File: src/rtl/riscv_pkg.sv
// Shared RV32I core types: decoder control bundle, result-source encodings, opcodes.
package riscv_pkg;

  localparam int ALUCTRL_W = 5;

  localparam logic [1:0] RES_ALU = 2'b00;
  localparam logic [1:0] RES_MEM = 2'b01;
  localparam logic [1:0] RES_PC4 = 2'b10;
  localparam logic [1:0] RES_IMM = 2'b11;

  localparam logic [6:0] OP_LOAD   = 7'b0000011;
  localparam logic [6:0] OP_STORE  = 7'b0100011;
  localparam logic [6:0] OP_RTYPE  = 7'b0110011;
  localparam logic [6:0] OP_ITYPE  = 7'b0010011;
  localparam logic [6:0] OP_BRANCH = 7'b1100011;
  localparam logic [6:0] OP_JAL    = 7'b1101111;
  localparam logic [6:0] OP_JALR   = 7'b1100111;
  localparam logic [6:0] OP_LUI    = 7'b0110111;
  localparam logic [6:0] OP_AUIPC  = 7'b0010111;

  typedef struct packed {
    logic                 regWrite;
    logic                 memWrite;
    logic                 jump;
    logic                 branch;
    logic                 aluSrc;
    logic [ALUCTRL_W-1:0] aluControl;
    logic [1:0]           resultSrc;
  } ctrl_t;

endpackage

File: src/rtl/id_ex_stage_if.sv
// D-stage inputs, E-stage register outputs and stall/flush controls of the ID/EX boundary.
interface id_ex_stage_if #(
  parameter int XLEN  = 32,
  parameter int CNT_W = 32
) ();

  logic              validD;
  riscv_pkg::ctrl_t  ctrlD;
  logic [2:0]        funct3D;
  logic [4:0]        rs1D, rs2D, rdD;
  logic [XLEN-1:0]   rd1D, rd2D, immExtD, pcD, pcPlus4D;
  logic              pcSrcE;
  logic              memBusyM;

  riscv_pkg::ctrl_t  ctrlE;
  logic [2:0]        funct3E;
  logic [4:0]        rs1E, rs2E, rdE;
  logic [XLEN-1:0]   rd1E, rd2E, immExtE, pcE, pcPlus4E;
  logic              validE;
  logic              stallF, stallD, flushD;
  logic [CNT_W-1:0]  bubbleCnt, flushCnt;

  modport master (
    output validD, ctrlD, funct3D, rs1D, rs2D, rdD, rd1D, rd2D, immExtD, pcD, pcPlus4D,
           pcSrcE, memBusyM,
    input  ctrlE, funct3E, rs1E, rs2E, rdE, rd1E, rd2E, immExtE, pcE, pcPlus4E, validE,
           stallF, stallD, flushD, bubbleCnt, flushCnt
  );

  modport slave (
    input  validD, ctrlD, funct3D, rs1D, rs2D, rdD, rd1D, rd2D, immExtD, pcD, pcPlus4D,
           pcSrcE, memBusyM,
    output ctrlE, funct3E, rs1E, rs2E, rdE, rd1E, rd2E, immExtE, pcE, pcPlus4E, validE,
           stallF, stallD, flushD, bubbleCnt, flushCnt
  );

endinterface

File: src/rtl/id_ex_stage_hazard_detect.sv
// Load-use detector: a load in E whose destination is read by the instruction in D.
module hazard_detect
  import riscv_pkg::*;
(
  input  logic       i_validD,
  input  logic [4:0] i_rs1D,
  input  logic [4:0] i_rs2D,
  input  logic       i_validE,
  input  logic       i_regWriteE,
  input  logic [1:0] i_resultSrcE,
  input  logic [4:0] i_rdE,
  output logic       o_load_use
);

  logic w_e_is_load;
  logic w_src_match;

  assign w_e_is_load = i_validE & i_regWriteE & (i_resultSrcE == RES_MEM) & (i_rdE != 5'd0);
  // rs2 is compared even for formats without rs2; a spurious bubble is harmless
  assign w_src_match = (i_rdE == i_rs1D) | (i_rdE == i_rs2D);
  assign o_load_use  = w_e_is_load & i_validD & w_src_match;

endmodule

File: src/rtl/id_ex_stage.sv
// ID/EX pipeline register with stall/flush priority (mem busy > redirect > load-use)
// and saturating bubble/flush performance counters.
module id_ex_stage
  import riscv_pkg::*;
#(
  parameter int XLEN  = 32,
  parameter int CNT_W = 32
) (
  input logic           clk,
  input logic           rst_n,
  id_ex_stage_if.slave  bus
);

  logic w_load_use;
  logic w_stall;
  logic w_flush;
  logic w_take_d;
  logic w_lu_bubble;

  ctrl_t            r_ctrl;
  logic [2:0]       r_funct3;
  logic [4:0]       r_rs1, r_rs2, r_rd;
  logic [XLEN-1:0]  r_rd1, r_rd2, r_imm, r_pc, r_pc4;
  logic             r_valid;
  logic [CNT_W-1:0] r_bubble_cnt, r_flush_cnt;

  hazard_detect u_hazard (
    .i_validD     (bus.validD),
    .i_rs1D       (bus.rs1D),
    .i_rs2D       (bus.rs2D),
    .i_validE     (r_valid),
    .i_regWriteE  (r_ctrl.regWrite),
    .i_resultSrcE (r_ctrl.resultSrc),
    .i_rdE        (r_rd),
    .o_load_use   (w_load_use)
  );

  always_comb begin
    w_stall = 1'b0;
    w_flush = 1'b0;
    if (bus.memBusyM) begin
      w_stall = 1'b1;
    end else if (bus.pcSrcE) begin
      w_flush = 1'b1;
    end else if (w_load_use) begin
      w_stall = 1'b1;
    end
  end

  assign w_lu_bubble = w_stall & ~bus.memBusyM;
  assign w_take_d    = ~bus.memBusyM & ~w_flush & ~w_stall & bus.validD;

  always_ff @(posedge clk or negedge rst_n) begin
    if (!rst_n) begin
      r_ctrl   <= '0;
      r_funct3 <= '0;
      r_rs1    <= '0;
      r_rs2    <= '0;
      r_rd     <= '0;
      r_rd1    <= '0;
      r_rd2    <= '0;
      r_imm    <= '0;
      r_pc     <= '0;
      r_pc4    <= '0;
      r_valid  <= 1'b0;
    end else if (!bus.memBusyM) begin
      // Data fields follow D even into a bubble; only control and valid are squashed
      r_funct3 <= bus.funct3D;
      r_rs1    <= bus.rs1D;
      r_rs2    <= bus.rs2D;
      r_rd     <= bus.rdD;
      r_rd1    <= bus.rd1D;
      r_rd2    <= bus.rd2D;
      r_imm    <= bus.immExtD;
      r_pc     <= bus.pcD;
      r_pc4    <= bus.pcPlus4D;
      r_valid  <= w_take_d;
      r_ctrl   <= w_take_d ? bus.ctrlD : '0;
    end
  end

  always_ff @(posedge clk or negedge rst_n) begin
    if (!rst_n) begin
      r_bubble_cnt <= '0;
      r_flush_cnt  <= '0;
    end else begin
      if (w_lu_bubble && (r_bubble_cnt != {CNT_W{1'b1}})) begin
        r_bubble_cnt <= r_bubble_cnt + CNT_W'(1);
      end
      if (w_flush && (r_flush_cnt != {CNT_W{1'b1}})) begin
        r_flush_cnt <= r_flush_cnt + CNT_W'(1);
      end
    end
  end

  assign bus.ctrlE     = r_ctrl;
  assign bus.funct3E   = r_funct3;
  assign bus.rs1E      = r_rs1;
  assign bus.rs2E      = r_rs2;
  assign bus.rdE       = r_rd;
  assign bus.rd1E      = r_rd1;
  assign bus.rd2E      = r_rd2;
  assign bus.immExtE   = r_imm;
  assign bus.pcE       = r_pc;
  assign bus.pcPlus4E  = r_pc4;
  assign bus.validE    = r_valid;
  assign bus.stallF    = w_stall;
  assign bus.stallD    = w_stall;
  assign bus.flushD    = w_flush;
  assign bus.bubbleCnt = r_bubble_cnt;
  assign bus.flushCnt  = r_flush_cnt;

endmodule

File: src/flat_wrapper.sv
// flat-port wrapper written by rule: the top's interface ports become plain ports
module id_ex_stage_flat import riscv_pkg::*;
#(
  parameter int XLEN  = 32,
  parameter int CNT_W = 32
)
  (clk, rst_n, bus_validD, bus_ctrlD, bus_funct3D, bus_rs1D, bus_rs2D, bus_rdD, bus_rd1D, bus_rd2D, bus_immExtD, bus_pcD, bus_pcPlus4D, bus_pcSrcE, bus_memBusyM, bus_ctrlE, bus_funct3E, bus_rs1E, bus_rs2E, bus_rdE, bus_rd1E, bus_rd2E, bus_immExtE, bus_pcE, bus_pcPlus4E, bus_validE, bus_stallF, bus_stallD, bus_flushD, bus_bubbleCnt, bus_flushCnt);
  id_ex_stage_if #(.XLEN(XLEN), .CNT_W(CNT_W)) bus_i ();
  input logic clk;
  input logic rst_n;
  input wire logic [$bits(bus_i.validD)-1:0] bus_validD;
  input wire logic [$bits(bus_i.ctrlD)-1:0] bus_ctrlD;
  input wire logic [$bits(bus_i.funct3D)-1:0] bus_funct3D;
  input wire logic [$bits(bus_i.rs1D)-1:0] bus_rs1D;
  input wire logic [$bits(bus_i.rs2D)-1:0] bus_rs2D;
  input wire logic [$bits(bus_i.rdD)-1:0] bus_rdD;
  input wire logic [$bits(bus_i.rd1D)-1:0] bus_rd1D;
  input wire logic [$bits(bus_i.rd2D)-1:0] bus_rd2D;
  input wire logic [$bits(bus_i.immExtD)-1:0] bus_immExtD;
  input wire logic [$bits(bus_i.pcD)-1:0] bus_pcD;
  input wire logic [$bits(bus_i.pcPlus4D)-1:0] bus_pcPlus4D;
  input wire logic [$bits(bus_i.pcSrcE)-1:0] bus_pcSrcE;
  input wire logic [$bits(bus_i.memBusyM)-1:0] bus_memBusyM;
  output wire logic [$bits(bus_i.ctrlE)-1:0] bus_ctrlE;
  output wire logic [$bits(bus_i.funct3E)-1:0] bus_funct3E;
  output wire logic [$bits(bus_i.rs1E)-1:0] bus_rs1E;
  output wire logic [$bits(bus_i.rs2E)-1:0] bus_rs2E;
  output wire logic [$bits(bus_i.rdE)-1:0] bus_rdE;
  output wire logic [$bits(bus_i.rd1E)-1:0] bus_rd1E;
  output wire logic [$bits(bus_i.rd2E)-1:0] bus_rd2E;
  output wire logic [$bits(bus_i.immExtE)-1:0] bus_immExtE;
  output wire logic [$bits(bus_i.pcE)-1:0] bus_pcE;
  output wire logic [$bits(bus_i.pcPlus4E)-1:0] bus_pcPlus4E;
  output wire logic [$bits(bus_i.validE)-1:0] bus_validE;
  output wire logic [$bits(bus_i.stallF)-1:0] bus_stallF;
  output wire logic [$bits(bus_i.stallD)-1:0] bus_stallD;
  output wire logic [$bits(bus_i.flushD)-1:0] bus_flushD;
  output wire logic [$bits(bus_i.bubbleCnt)-1:0] bus_bubbleCnt;
  output wire logic [$bits(bus_i.flushCnt)-1:0] bus_flushCnt;
  assign bus_i.validD = bus_validD;
  assign bus_i.ctrlD = bus_ctrlD;
  assign bus_i.funct3D = bus_funct3D;
  assign bus_i.rs1D = bus_rs1D;
  assign bus_i.rs2D = bus_rs2D;
  assign bus_i.rdD = bus_rdD;
  assign bus_i.rd1D = bus_rd1D;
  assign bus_i.rd2D = bus_rd2D;
  assign bus_i.immExtD = bus_immExtD;
  assign bus_i.pcD = bus_pcD;
  assign bus_i.pcPlus4D = bus_pcPlus4D;
  assign bus_i.pcSrcE = bus_pcSrcE;
  assign bus_i.memBusyM = bus_memBusyM;
  assign bus_ctrlE = bus_i.ctrlE;
  assign bus_funct3E = bus_i.funct3E;
  assign bus_rs1E = bus_i.rs1E;
  assign bus_rs2E = bus_i.rs2E;
  assign bus_rdE = bus_i.rdE;
  assign bus_rd1E = bus_i.rd1E;
  assign bus_rd2E = bus_i.rd2E;
  assign bus_immExtE = bus_i.immExtE;
  assign bus_pcE = bus_i.pcE;
  assign bus_pcPlus4E = bus_i.pcPlus4E;
  assign bus_validE = bus_i.validE;
  assign bus_stallF = bus_i.stallF;
  assign bus_stallD = bus_i.stallD;
  assign bus_flushD = bus_i.flushD;
  assign bus_bubbleCnt = bus_i.bubbleCnt;
  assign bus_flushCnt = bus_i.flushCnt;
  id_ex_stage #(.XLEN(XLEN), .CNT_W(CNT_W)) u_core (.clk(clk), .rst_n(rst_n), .bus(bus_i));
endmodule
File: config.mk
export PLATFORM = asap7
export DESIGN_NAME = id_ex_stage_flat
export DESIGN_NICKNAME = d
export VERILOG_FILES = /design/src/rtl/riscv_pkg.sv /design/src/rtl/id_ex_stage_if.sv /design/src/rtl/id_ex_stage_hazard_detect.sv /design/src/rtl/id_ex_stage.sv /design/src/flat_wrapper.sv
export SDC_FILE = /design/constraint.sdc
export NUM_CORES = 1
export LEC_CHECK = 0
export ABC_AREA = 1
export BUFFER_PORTS_ARGS = -buffer_cell BUFx2_ASAP7_75t_R
export CAP_MARGIN = 20
export CORE_MARGIN = 1.5
export CORE_UTILIZATION = 48
export CORNER = WC
export CTS_CLUSTER_SIZE = 24
export DETAILED_ROUTE_END_ITERATION = 7
export PLACE_DENSITY = 0.89
export SYNTH_ARGS = -nofsm -noshare
export SYNTH_HDL_FRONTEND = slang
export SYNTH_SLANG_ARGS = --single-unit
File: constraint.sdc
# times in ps, capacitances in fF
create_clock -name clk -period 470 [get_ports clk]
set_input_delay 70.5 -clock clk [delete_from_list [all_inputs] [get_ports clk]]
set_output_delay 70.5 -clock clk [all_outputs]
set_load 2 [all_outputs]
# After elaboration in Yosys (flattened, before gate mapping)
# Index checks and enable logic that the tools add are counted.
# W data, S select, Z words.
totals:
  word_cells: 48
  reg_bits: 255
  input_bits: 195
  output_inout_bits: 258
op_classes:
  n_eq_ne: 5
  n_bitwise: 13
  reduce_logical: 3
  muxes: 6
  n_addsub: 2
ops:
  columns: ["op", "count"]
  rows:
  - ["$add A32 B1 Y32 const B", 2]
  - ["$ne A32 B32 Y1 const B", 2]
  - ["$mux W12", 1]
  - ["$eq A5 B5 Y1", 2]
  - ["$and A1 B1 Y1", 9]
  - ["$mux W1", 5]
  - ["$reduce_bool A5 Y1", 1]
  - ["$not A1 Y1", 3]
  - ["$eq A2 B1 Y1 const B", 1]
  - ["$logic_and A1 B1 Y1", 2]
  - ["$or A1 B1 Y1", 1]

# Longest topological paths before layout
# Gate-level depths: netlist of the first run.
logic_depth:
  ltp_word: 12
  ltp_mapped: 11
  mapped_depth_nobuf: 9

# By module
# From an unflattened synthesis of the first run, not the netlist that was laid out.
unflattened:
  hier_cells: 1419
  area_unflattened_um2: 195.212
by_module_without_submodules:
  columns: ["mod", "cells_each", "n_inst", "area_per_inst_um2", "seq_area_each_um2"]
  rows:
  - ["id_ex_stage", 1395, 1, 192.106, 96.665]
  - ["hazard_detect", 24, 1, 3.106, 0.000]

# Worst setup path before layout of the first run
# No wires, ideal clock.
synth_timing:
  path_type: "flip-flop to flip-flop"
  from: "register u_core.r_flush_cnt[3], in the netlist u_core.bus.flushCnt[3]"
  to: "register u_core.r_flush_cnt[3], in the netlist u_core.bus.flushCnt[3]"
  path_slack_ps: -12.5
  stages_incl_launch_ff: 11
  required_ps: 429.3
  path_buffers: 2
  arrival_ps: 441.8
  setup_time_ps: 40.7
  period_less_slack_ps: 482.5
  cell_sequence: "DFFASRHQNx1 NOR2x2 NAND3x2 NOR2x2 NAND3x2 NOR2x2 AOI21x1 BUFx6f BUFx12f NAND2x2 OAI21x1"
synth_via:
  elab_chain_len: 2
  elab_cells_between_ends: 3
  classes_between: "add/sub: 1; eq/ne: 1; reduce/logical: 1"
synth_rtl:
  columns: ["element", "line", "text"]
  rows:
  - ["from (decl)", "id_ex_stage.sv:25", "logic [CNT_W-1:0] r_bubble_cnt, r_flush_cnt;"]
  - ["from (signal assigned)", "id_ex_stage.sv:91", "r_flush_cnt <= r_flush_cnt + CNT_W'(1);"]
  - ["branches (longest 2 deep; another with $add A32 B1 Y32)", null, null]
# Several ways; the timed one is not identified.
# A chain may end at the register's enable or synchronous reset.

# Final worst setup path of the first run
layout_timing:
  from: "register u_core.r_rd[3], in the netlist u_core.bus.rdE[3]"
  to: "output bus_stallF"
layout_via:
  elab_chain_len: 7
  elab_cells_between_ends: 10
  classes_between: "eq/ne: 2; mux: 3; bitwise: 4; reduce/logical: 1"
layout_rtl:
  columns: ["element", "line", "text"]
  rows:
  - ["from (decl)", "id_ex_stage.sv:22", "logic [4:0] r_rs1, r_rs2, r_rd;"]
  - ["from (signal assigned)", "id_ex_stage.sv:71", "r_rd <= bus.rdD;"]
  - ["$reduce_bool A5 Y1", "id_ex_stage_hazard_detect.sv:18", "assign w_e_is_load = i_validE & i_regWriteE & (i_resultSrcE == RES_MEM) & (i_rdE != 5'd0);"]
  - ["$and A1 B1 Y1", "id_ex_stage_hazard_detect.sv:18", null]
  - ["$and A1 B1 Y1", "id_ex_stage_hazard_detect.sv:21", "assign o_load_use = w_e_is_load & i_validD & w_src_match;"]
  - ["$and A1 B1 Y1 (*)", "id_ex_stage_hazard_detect.sv:21", null]
  - ["$mux W1 (*)", "id_ex_stage.sv:45", "end else if (w_load_use) begin"]
  - ["$mux W1 (*)", "id_ex_stage.sv:43", "end else if (bus.pcSrcE) begin"]
  - ["$mux W1 (*)", "id_ex_stage.sv:41", "if (bus.memBusyM) begin"]
  - ["to (decl)", "flat_wrapper.sv:35", "output wire logic [$bits(bus_i.stallF)-1:0] bus_stallF;"]
# Every way passes the cells marked *; elsewhere a longest branch is shown, timed or not.

==> Implementation_results.wiki, run 1 <==
{| class="wikitable"
! Metric !! Value
|-
| Via count of the first global-routing pass || 16,700
|-
| Type of element capturing the critical path || output pin
|-
| Number of clock sinks || 255
|-
| Setup total negative slack || -1253 ps
|-
| Syn-to-layout area delta || 48.8%
|-
| Slowest library cell on the worst path || DFFASRHQNx1
|-
| TritonCTS clock tree || done
|-
| Required time of the critical path || 400 ps
|-
| Half-perimeter wire length of the detailed placement result || 3800 um
|-
| Overall die area || 526 sq um
|-
| R2R depth || 10
|-
| Drt total wl || 6620 um
|-
| YS warnings || 1
|-
| Wire length of the first global-routing pass || 9320 um
|-
| Number of port buffers || 452
|-
| Final Non-Filler Cells || 2,724
|-
| Clock Tree Root || BUFx4
|-
| Setup crit start kind || register
|-
| Violated checks || negative setup slack
|-
| Detailed-route wire length per cell || 2.43 um
|-
| Worst vdd rail ir drop || 3.47 mV
|-
| Max-cap check violation count || 0
|-
| Logic depth of the worst setup path including buffers || 8
|-
| Standby leakage power || 2920 nW
|-
| Crit share post-route || 120%
|-
| Seq/Total Area, Yosys || 50.7%
|-
| CP Class || register to output pin
|-
| Number of nets in the layout || 2,750
|-
| Worst-skew pair later-pin latency || 142 ps
|-
| Most common cell after layout, fill and taps aside || BUFx2
|-
| Number of remaining DRC errors || 0
|-
| GRT Overall Usage || 13.8%
|-
| H-tree level count || 2
|-
| Top delay family on crit path || simple AND/OR/NAND/NOR gates
|-
| Effective utilization at floorplan || 48.7%
|-
| Average via count per standard cell || 6.62
|-
| Final critical-path setup slack || -95.4 ps
|-
| Minimum clock period after layout || 565 ps
|-
| Num CTS Buffers || 34
|-
| Clock transition at the registers of the reported paths || 24 ps
|-
| Slew Limit Headroom || 22.0%
|-
| P per Cell Area || 4550 nW/um^2
|-
| Area of the core region || 392 sq um
|-
| Die Height || 22.9 um
|-
| Distinct cell type count of the synthesized netlist || 27
|-
| Worst hold path type || primary input to register
|-
| Last weighted congestion value of the routability-driven placer || 0.598
|-
| DR iter-0 viols || 421
|-
| Number of detailed-routing iterations run before antenna repair || 4
|-
| # placed instances || 2,204
|-
| Overall die width || 22.9 um
|-
| Data arrival time of the critical path || 495 ps
|-
| Number of buffer and inverter instances along the worst setup path || 2
|-
| Power consumption || 1.29 mW
|-
| Slowest stage delay, CP || 107 ps
|-
| Max Transition Viols Final || 0
|-
| Antenna-violating nets left || 0
|-
| Crit path cell chain || XNOR2x2 > NOR2x1 > NAND3x1 > NAND2x1 > NAND2x2 > BUFx6f > NAND2x2 > BUFx6f
|-
| Site Rows || 73
|-
| Grt total ovfl || 0
|-
| Post-synthesis area per instance || 0.142 sq um
|-
| Longest Clk Path Bufs || 3
|-
| Setup skew after layout || 9.73 ps
|-
| Top library cells by usage in the layout, fill and taps aside || BUFx2, INVx1, DFFASRHQNx1, TIEHIx1, NOR2x1
|-
| Cell depth of the worst min-delay path || 4
|-
| Number of instances in the synthesized netlist || 1,347
|-
| Reg2Reg Setup Slack || -37 ps
|-
| Post-synthesis sequential element count || 255
|-
| Worst-margin pin slew || 250 ps
|-
| Top Ports || 453
|-
| Vias || 18,000
|-
| Largest net degree at the start of global routing || 69
|-
| Antenna diodes || 0
|-
| Maximum fanout along the worst path || 4
|-
| Cell area after synthesis || 191 sq um
|-
| Share of final-layout standard cells stronger than drive strength 1 || 44.5%
|-
| Setup repair after global routing missed its margin || yes
|-
| Final hold violations || 0
|-
| Number of failing setup endpoints in the final timing report || 46
|-
| Fmax achieved || 1770 MHz
|-
| Run status || finished with violations
|}
==> report_power, final <==
group,switching [mW],total (mW),internal [mW]
clock,0.193,0.485,0.292
combinational,0.180,0.345,0.162
sequential,0.0389,0.463,0.424
total,0.412,1.29,0.878
==> cell type report <==
type                       count  area, sq um
inverter                     288         12.9
tie                          255         11.2
sequential                   255         96.7
tap                          146         4.26
clock buffer                  56         9.13
fill                        1301          108
timing repair buffer         977         73.0
clock inverter                 3        0.219
multi-input combinational    744         76.6
==> tightest hold or removal path: cells and delay by family <==
family | cells | cell delay, ps
compound gates | 1 | 31
buf+inv | 3 | 78
==> through the flow <==
stage	hold WS [ps]	instance area [sq um]	setup WS, ps	utilization [%]
2_1_floorplan	42.3	202	-6.33	-
3_5_place_dp	92.3	240	-2.10	61.2
6_report	9.89	284	-95.4	72.5
3_3_place_gp	91.1	240	8.63	61.2
5_1_grt	-0.361	284	-117	72.5
4_1_cts	0.123	278	-99.7	71.1
==> synthesized netlist by cell type (all sizes together) <==
library cell	number	share of area [%]
AND2	19	0.87
AND3	16	0.73
AND4	6	0.32
AO21	179	8.2
AOI21	14	0.86
AOI211	1	0.092
BUF	59	2.5
DFFASRHQN	255	51
INV	288	6.7
NAND2	65	3.3
NAND3	22	2.1
NOR2	258	12
NOR3	9	0.83
OAI21	97	5.9
OR3	2	0.092
TIEHI	1	0.023
XNOR2	9	0.76
XOR2	47	4.0
==> final timing paths <==
check,start,to
hold / removal,bus_pcD[21],u_core.bus.pcE[21]$_DFFE_PN0N_
max in group asynchronous,rst_n,u_core.bus.rs1E[2]$_DFFE_PN0N_
hold reg to reg,u_core.bus.bubbleCnt[31]$_DFFE_PN0P_,u_core.bus.bubbleCnt[31]$_DFFE_PN0P_
min in group asynchronous,rst_n,u_core.bus.pcE[16]$_DFFE_PN0N_
setup / recovery,u_core.bus.rdE[3]$_DFFE_PN0N_,bus_stallF
setup reg to reg,u_core.bus.rdE[3]$_DFFE_PN0N_,u_core.bus.bubbleCnt[11]$_DFFE_PN0P_
==> cell families (layout without fill, tap and decap cells) <==
kind of cell | count (synthesis) | count (layout) | share of synthesized area, %
DFF | 255 | 255 | 50.7
other | 1 | 255 | 0.0229
and+or+nand+nor | 397 | 397 | 20.3
xor gates and xnor gates | 56 | 56 | 4.71
buffers and inverters | 347 | 1324 | 9.25
AOI/OAI and AO/OA | 291 | 291 | 15.1
==> routing by layer <==
metal / vias to the layer above / track usage, % / wire length [um]
M1: 6224 / - / -
M2: 9327 / 26.4 / 1710
M3: 2106 / 29.8 / 3400
M4: 368 / 6.58 / 1140
M5: 0 / 4.46 / 362
M6: 0 / 0 / 0
M7: - / 0 / 0
==> sequential cells by signal, summed over array words and instances, names as in the netlist <==
register,count
u_core.bus.bubbleCnt,32
u_core.bus.flushCnt,32
u_core.bus.immExtE,32
u_core.bus.pcE,32
u_core.bus.pcPlus4E,32
u_core.bus.rd1E,32
u_core.bus.rd2E,32
u_core.bus.ctrlE,12
u_core.bus.rdE,5
u_core.bus.rs1E,5
u_core.bus.rs2E,5
u_core.bus.funct3E,3
u_core.bus.validE,1
==> what timing repair did <==
item	CTS	global route
endpoints found under the setup margin	8	48
cloned	0	5
hold buffers	389	54
setup buffers	7	6
pin swaps	6	1
hold endpoints to repair	245	54
Power figures use the tool's default switching activity.
==> run 2: changes to the inputs <==
CORE_ASPECT_RATIO = 1.2   (was unset)
CORE_MARGIN = unset   (was 1.5)
==> run 2 against run 1 <==
  * The run still ends with negative setup slack unresolved
  * Final area is 7.7% lower
  * Maximum frequency increased by 11%
  * Clock power fell by 24%
==> Implementation_results.wiki, run 2 (synthesis results as in run 1) <==
{| class="wikitable"
! Metric !! Value
|-
| Run status || finished with violations (unchanged)
|-
| Violated checks || negative setup slack (unchanged)
|-
| CP Class || register to output pin (unchanged)
|-
| Final hold violations || 0 (unchanged)
|-
| Switching power || 0.370 mW (was 0.412 mW)
|-
| Half-perimeter wire length of the detailed placement result || 3550 um (was 3800 um)
|-
| Crit path cell chain || BUFx3 > AND4x1 > NAND2x1 > AND2x2 > NAND2x2 > NAND2x2 > BUFx6f (was XNOR2x2 > NOR2x1 > NAND3x1 > NAND2x1 > NAND2x2 > BUFx6f > NAND2x2 > BUFx6f)
|-
| Number of port buffers || 452 (unchanged)
|-
| Detailed-route wire length per cell || 2.07 um (was 2.43 um)
|-
| Overall die width || 20.2 um (was 22.9 um)
|-
| Cell depth of the worst min-delay path || 3 (was 4)
|-
| Worst Hold Path EP || u_core.bus.rd1E[23]$_DFFE_PN0N_ (was u_core.bus.pcE[21]$_DFFE_PN0N_)
|-
| Clock Tree Root || BUFx8 (was BUFx4)
|-
| Number of nets in the layout || 2,474 (was 2,750)
|-
| Number of detailed-routing iterations run before antenna repair || 6 (was 4)
|-
| Wire length of the first global-routing pass || 7740 um (was 9320 um)
|-
| Slew Limit Headroom || 15.9% (was 22.0%)
|-
| Post-Place Worst Slack || -3.75 ps (was -2.10 ps)
|-
| Worst Min Path Start || bus_rd1D[23] (was bus_pcD[21])
|-
| Worst-skew pair later-pin latency || 118 ps (was 142 ps)
|-
| Part of the total power dissipated in sequential elements || 40.7% (was 35.8%)
|-
| Crit share post-route || 108% (was 120%)
|-
| Fmax achieved || 1970 MHz (was 1770 MHz)
|-
| Clock transition at the registers of the reported paths || 27 ps (was 24 ps)
|-
| P per Cell Area || 4320 nW/um^2 (was 4550 nW/um^2)
|-
| Final Non-Filler Cells || 2,447 (was 2,724)
|-
| Setup skew after layout || 10.5 ps (was 9.73 ps)
|-
| Last weighted congestion value of the routability-driven placer || 0.589 (was 0.598)
|-
| Maximum fanout along the worst path || 3 (was 4)
|-
| H-tree level count || 1 (was 2)
|-
| Minimum clock period after layout || 507 ps (was 565 ps)
|-
| Setup repair after global routing missed its margin || yes (unchanged)
|-
| Largest net degree at the start of global routing || 93 (was 69)
|-
| Die Height || 23.8 um (was 22.9 um)
|-
| Setup total negative slack || -74.0 ps (was -1253 ps)
|-
| Overall die area || 481 sq um (was 526 sq um)
|-
| Syn-to-layout area delta || 37.4% (was 48.8%)
|-
| Switching fraction of total power || 32.7% (was 31.9%)
|-
| Num CTS Buffers || 15 (was 34)
|-
| Worst-margin pin slew || 269 ps (was 250 ps)
|-
| Vias || 15,500 (was 18,000)
|-
| Antenna diodes || 0 (unchanged)
|-
| R2R depth || 8 (was 10)
|-
| Type of element capturing the critical path || output pin (unchanged)
|-
| Slowest library cell on the worst path || DFFASRHQNx1 (unchanged)
|-
| Worst vdd rail ir drop || 3.25 mV (was 3.47 mV)
|-
| Required time of the critical path || 400 ps (about the same)
|-
| Total cell area at the placement stage || 240 sq um (about the same)
|-
| Reg-to-reg critical path startpoint || u_core.bus.rdE[0]$_DFFE_PN0N_ (was u_core.bus.rdE[3]$_DFFE_PN0N_)
|-
| Via count of the first global-routing pass || 15,200 (was 16,700)
|-
| TritonCTS clock tree || done (unchanged)
|-
| Most prevalent standard cell on the critical path || NAND2x2
|-
| Worst reg2reg endpoint || u_core.bus.validE$_DFFE_PN0N_ (was u_core.bus.bubbleCnt[11]$_DFFE_PN0P_)
|-
| Site Rows || 80 (was 73)
|-
| Drt total wl || 5060 um (was 6620 um)
|-
| Number of failing setup endpoints in the final timing report || 2 (was 46)
|-
| Slowest stage delay, CP || 103 ps (was 107 ps)
|-
| Most common cell after layout, fill and taps aside || BUFx2 (unchanged)
|-
| # placed instances || 2,211 (was 2,204)
|-
| Max-cap check violation count || 0 (unchanged)
|-
| Number of clock sinks || 255 (unchanged)
|-
| Area of the core region || 392 sq um (about the same)
|-
| Data arrival time of the critical path || 437 ps (was 495 ps)
|-
| Max Transition Viols Final || 0 (unchanged)
|-
| Longest Clk Path Bufs || 3 (unchanged)
|-
| Share of final-layout standard cells stronger than drive strength 1 || 37.5% (was 44.5%)
|-
| Average via count per standard cell || 6.33 (was 6.62)
|-
| Worst hold path type || primary input to register (unchanged)
|-
| Effective utilization at floorplan || 48.7% (about the same)
|-
| Number of remaining DRC errors || 0 (unchanged)
|-
| Top library cells by usage in the layout, fill and taps aside || BUFx2, INVx1, DFFASRHQNx1, TIEHIx1, NOR2x1 (unchanged)
|-
| DR iter-0 viols || 320 (was 421)
|-
| Relative contribution of combinational cells to total power || 26.9% (was 26.7%)
|-
| Internal Dissipation || 0.760 mW (was 0.878 mW)
|-
| Antenna-violating nets left || 0 (unchanged)
|-
| Top Ports || 453 (unchanged)
|-
| Setup crit start kind || register (unchanged)
|-
| Standby leakage power || 2620 nW (was 2920 nW)
|-
| GRT Overall Usage || 12.4% (was 13.8%)
|-
| Grt total ovfl || 0 (unchanged)
|-
| Final critical-path setup slack || -37.3 ps (was -95.4 ps)
|-
| Part of the total power dissipated in the clock network || 32.4% (was 37.5%)
|-
| Utilization after layout || 66.9% (was 72.5%)
|-
| Reg2Reg Setup Slack || 5 ps (was -37 ps)
|-
| Final non-filler cell area || 262 sq um (was 284 sq um)
|}
==> run 2: routing by layer <==
metal | GRT usage (%) | wire [um] | vias up
M2 | 23.6 | 1380 | 8092
M7 | 0.153 | 7 | -
M5 | 4.28 | 313 | 2
M6 | 0 | 0 | 2
M3 | 27.4 | 2610 | 1444
M1 | - | - | 5658
M4 | 5.10 | 749 | 297
==> run 2: repair_timing <==
action                                  in CTS  in global routing
endpoints found under the hold margin      265                  0
endpoints found under the setup margin      15                 69
gates resized for setup                     11                 14
hold buffers                               193                  0
setup buffers                                9                  7
pin swaps                                    4                 12
cloned                                       0                  3
==> run 2: how the worst max path moves through the flow <==
stage | startpoint | endpoint | slack, ps
floorplan | u_core.bus.flushCnt[3]$_DFFE_PN0P_ | u_core.bus.flushCnt[3]$_DFFE_PN0P_ | -6
global placement | u_core.bus.rdE[3]$_DFFE_PN0N_ | u_core.bus.validE$_DFFE_PN0N_ | 6
detailed placement | u_core.bus.rdE[3]$_DFFE_PN0N_ | u_core.bus.validE$_DFFE_PN0N_ | -4
CTS | u_core.bus.rdE[2]$_DFFE_PN0N_ | bus_stallF | -39
global route | u_core.bus.rdE[0]$_DFFE_PN0N_ | bus_stallD | -54
finish | u_core.bus.rdE[1]$_DFFE_PN0N_ | bus_stallD | -37
==> run 2: final cells by class <==
| class | instances | area (sq um) |
|---|---|---|
| tie | 255 | 11.2 |
| inverter | 288 | 12.9 |
| clock inverter | 3 | 0.481 |
| sequential | 255 | 96.7 |
| fill | 1507 | 130 |
| tap | 160 | 4.67 |
| multi-input combinational | 744 | 76.6 |
| timing repair buffer | 720 | 54.1 |
| clock buffer | 22 | 5.58 |
==> run 2: per-stage QoR <==
step / hold WS (ps) / power (mW)
after floorplan: 42.3 / 0.634
after CTS: 1.52 / 1.13
after global placement: 90.2 / 0.734
after global routing: 0.0960 / 1.16
final: 5.18 / 1.13
after detailed placement: 92.2 / 0.740
==> run 2: critical path, delay by kind of cell (launching register included) <==
| family | cells | cell delay [ps] |
|---|---|---|
| AND/OR/NAND/NOR | 5 | 146 |
| flip-flops | 1 | 103 |
| buffers and inverters | 2 | 69 |
==> run 2: power groups by stage <==
stage | Sequential, mW | Combinational [mW] | Clock, mW
final | 0.461 | 0.305 | 0.367
after detailed placement | 0.467 | 0.273 | 0
after global placement | 0.466 | 0.268 | 0
after CTS | 0.460 | 0.298 | 0.369
after global routing | 0.463 | 0.319 | 0.382
after floorplan | 0.466 | 0.168 | 0
==> run 3: changes to the inputs <==
CORE_MARGIN = 1   (was unset)
REMOVE_ABC_BUFFERS = 1   (was unset)
==> run 3 against run 2 <==
  * The run still ends with negative setup slack unresolved
  * Critical path type unchanged
  * Wire length is 6.8% higher
  * Total power increased by 2.3%
  * Highest routed layer is now M5
  * Combinational power is 3% higher
  * Sequential power about the same
  * Largest cell class unchanged
  * Die area is the same
  * Clock-buffer cell count fell by 2
  * Non-clock buffer count rose by 47
  * Critical endpoint is now bus_stallF
  * Final cell count up 2.0%
==> Implementation_results.wiki, run 3 (synthesis results as in run 1) <==
{| class="wikitable"
! Metric !! Value
|-
| Share of final-layout standard cells stronger than drive strength 1 || 38.8% (was 37.5%)
|-
| Number of port buffers || 452 (unchanged)
|-
| Worst Hold Path EP || u_core.bus.pcE[31]$_DFFE_PN0N_ (was u_core.bus.rd1E[23]$_DFFE_PN0N_)
|-
| R2R depth || 9 (was 8)
|-
| Vias || 15,900 (was 15,500)
|-
| Max Transition Viols Final || 0 (unchanged)
|-
| Standby leakage power || 2670 nW (was 2620 nW)
|-
| Crit path cell chain || XNOR2x2 > NOR2x1 > NAND3x1 > NAND2x1 > NAND2x2 > BUFx6f > NAND2x2 > BUFx3 (was BUFx3 > AND4x1 > NAND2x1 > AND2x2 > NAND2x2 > NAND2x2 > BUFx6f)
|-
| Total cell area at the placement stage || 240 sq um (about the same)
|-
| Top delay family on crit path || flip-flops (was simple AND/OR/NAND/NOR gates)
|-
| Cell depth of the worst min-delay path || 3 (unchanged)
|-
| Worst-skew pair later-pin latency || 120 ps (was 118 ps)
|-
| Last weighted congestion value of the routability-driven placer || 0.617 (was 0.589)
|-
| Number of failing setup endpoints in the final timing report || 2 (unchanged)
|-
| Clock transition at the registers of the reported paths || 23 ps (was 27 ps)
|-
| Average via count per standard cell || 6.36 (was 6.33)
|-
| Area of the core region || 392 sq um (unchanged)
|-
| Number of detailed-routing iterations run before antenna repair || 6 (unchanged)
|-
| Site Rows || 80 (unchanged)
|-
| Setup crit start kind || register (unchanged)
|-
| Reg2Reg Setup Slack || 10 ps (was 5 ps)
|-
| Required time of the critical path || 400 ps (about the same)
|-
| Sequential cell area || 96.7 sq um (unchanged)
|-
| Top Ports || 453 (unchanged)
|-
| Effective utilization at floorplan || 48.7% (unchanged)
|-
| Drt total wl || 5410 um (was 5060 um)
|-
| Worst Min Path Start || bus_pcD[31] (was bus_rd1D[23])
|-
| Antenna-violating nets left || 0 (unchanged)
|-
| Worst reg2reg endpoint || u_core.bus.flushCnt[24]$_DFFE_PN0P_ (was u_core.bus.validE$_DFFE_PN0N_)
|-
| Final non-filler cell area || 266 sq um (was 262 sq um)
|-
| Number of clock sinks || 255 (unchanged)
|-
| Most prevalent standard cell on the critical path || NAND2x2 (unchanged)
|-
| Setup repair after global routing missed its margin || yes (unchanged)
|-
| Largest net degree at the start of global routing || 80 (was 93)
|-
| Maximum fanout along the worst path || 4 (was 3)
|-
| Worst vdd rail ir drop || 3.26 mV (was 3.25 mV)
|-
| H-tree level count || 1 (unchanged)
|-
| GRT Overall Usage || 12.9% (was 12.4%)
|-
| Syn-to-layout area delta || 39.5% (was 37.4%)
|-
| Run status || finished with violations (unchanged)
|-
| Antenna diodes || 0 (unchanged)
|-
| Half-perimeter wire length of the detailed placement result || 3620 um (was 3550 um)
|-
| WHS || 3.63 ps (was 5.18 ps)
|-
| Type of element capturing the critical path || output pin (unchanged)
|-
| Top library cells by usage in the layout, fill and taps aside || BUFx2, INVx1, DFFASRHQNx1, TIEHIx1, NOR2x1 (unchanged)
|-
| Fmax achieved || 1860 MHz (was 1970 MHz)
|-
| Max-cap check violation count || 0 (unchanged)
|-
| Num CTS Buffers || 16 (was 15)
|-
| Total area of multi-input combinational cells || 76.6 sq um (about the same)
|-
| Data arrival time of the critical path || 466 ps (was 437 ps)
|-
| Slowest stage delay, CP || 108 ps (was 103 ps)
|-
| Via count of the first global-routing pass || 15,200 (about the same)
|-
| Clock Tree Root || BUFx8 (unchanged)
|-
| DR iter-0 viols || 384 (was 320)
|-
| Slowest library cell on the worst path || DFFASRHQNx1 (unchanged)
|-
| Final critical-path setup slack || -66.6 ps (was -37.3 ps)
|-
| P per Cell Area || 4360 nW/um^2 (was 4320 nW/um^2)
|-
| Most common cell after layout, fill and taps aside || BUFx2 (unchanged)
|-
| Reg-to-reg critical path startpoint || u_core.bus.flushCnt[1]$_DFFE_PN0P_ (was u_core.bus.rdE[0]$_DFFE_PN0N_)
|-
| Number of remaining DRC errors || 0 (unchanged)
|-
| Total of fill cells in the finished design || 1,496 (was 1,507)
|-
| Slew Limit Headroom || 22.4% (was 15.9%)
|-
| Wire length of the first global-routing pass || 7990 um (was 7740 um)
|-
| Number of buffer and inverter instances along the worst setup path || 2 (unchanged)
|-
| CP Class || register to output pin (unchanged)
|-
| Longest Clk Path Bufs || 3 (unchanged)
|-
| Detailed-route wire length per cell || 2.16 um (was 2.07 um)
|-
| Setup skew after layout || 10.1 ps (was 10.5 ps)
|-
| Violated checks || negative setup slack (unchanged)
|-
| Final hold violations || 0 (unchanged)
|-
| TritonCTS clock tree || done (unchanged)
|-
| Overall die area || 481 sq um (unchanged)
|-
| Worst-margin pin slew || 248 ps (was 269 ps)
|-
| Overall die width || 20.2 um (unchanged)
|-
| Die Height || 23.8 um (unchanged)
|-
| Number of nets in the layout || 2,522 (was 2,474)
|-
| Minimum clock period after layout || 537 ps (was 507 ps)
|-
| Worst hold path type || primary input to register (unchanged)
|-
| Grt total ovfl || 0 (unchanged)
|-
| Crit share post-route || 114% (was 108%)
|}
==> run 3: changes by cell type in the layout (fill, tap and decap cells not counted), sizes merged <==
| cell | delta |
|---|---|
| BUF | +45 |
| CKINVDC | +1 |
| INV | +4 |
==> run 3: area by class of cell <==
class                      instances  share of cell area [%]
timing repair buffer             767                    21.6
sequential                       255                    36.3
inverter                         288                    4.83
clock inverter                     8                   0.455
clock buffer                      20                    2.04
multi-input combinational        744                    28.8
tie                              255                    4.19
tap                              160                    1.75
==> run 3: worst max-delay path by stage <==
stage               slack [ps]                     startpoint                                  end  cells past startpoint
finish                     -67  u_core.bus.rdE[4]$_DFFE_PN0N_                           bus_stallF                      8
global placement            10  u_core.bus.rdE[3]$_DFFE_PN0N_        u_core.bus.validE$_DFFE_PN0N_                      8
CTS                        -72  u_core.bus.rdE[3]$_DFFE_PN0N_                           bus_stallF                      8
floorplan                -1311                   bus_memBusyM  u_core.bus.flushCnt[15]$_DFFE_PN0P_                      6
global route               -93  u_core.bus.rdE[3]$_DFFE_PN0N_                           bus_stallF                      8
detailed placement          -1  u_core.bus.rdE[3]$_DFFE_PN0N_        u_core.bus.validE$_DFFE_PN0N_                      8
==> run 3: metal layers <==
metal  vias to the layer above  track usage, %  wire length [um]
M2                        8290            27.0              1570
M3                        1593            27.1              2680
M4                         237            6.00               907
M1                        5755               -                 -
M5                           0            3.13               251
M6                           0               0                 0
M7                           -               0                 0
==> run 3: where the power goes <==
group	internal (mW)	total (mW)	switching [mW]
Clock	0.198	0.385	0.187
Sequential	0.424	0.461	0.0370
Combinational	0.145	0.313	0.166
Total	0.766	1.16	0.390
==> run 3: repair_timing <==
action / CTS / global route
hold buffers: 210 / 26
gates cloned: 0 / 3
setup buffers: 5 / 8
endpoints found under the setup margin: 15 / 53
endpoints found under the hold margin: 262 / 37
resized for setup: 8 / 17
pin swaps: 6 / 4
==> run 3: per-stage QoR <==
step           std cells  total power, mW  util (%)  worst slack (ps)  TNS, ps
2_1_floorplan       1542            0.648         -             -1311  -217414
3_3_place_gp        2217            0.736      61.3              10.2        0
3_5_place_dp        2217            0.741      61.3             -1.05    -1.05
4_1_cts             2460             1.14      67.1             -71.6     -143
5_1_grt             2497             1.19      67.9             -93.2     -384
6_report            2497             1.16      67.9             -66.6     -132
==> run 3: worst reg2reg max path, delay by kind of cell (launching register included) <==
kind	cells	stage delay, ps
AO/OA/AOI/OAI	2	73
buffers and inverters	1	64
flip-flops	1	99
AND/OR/NAND/NOR	6	190
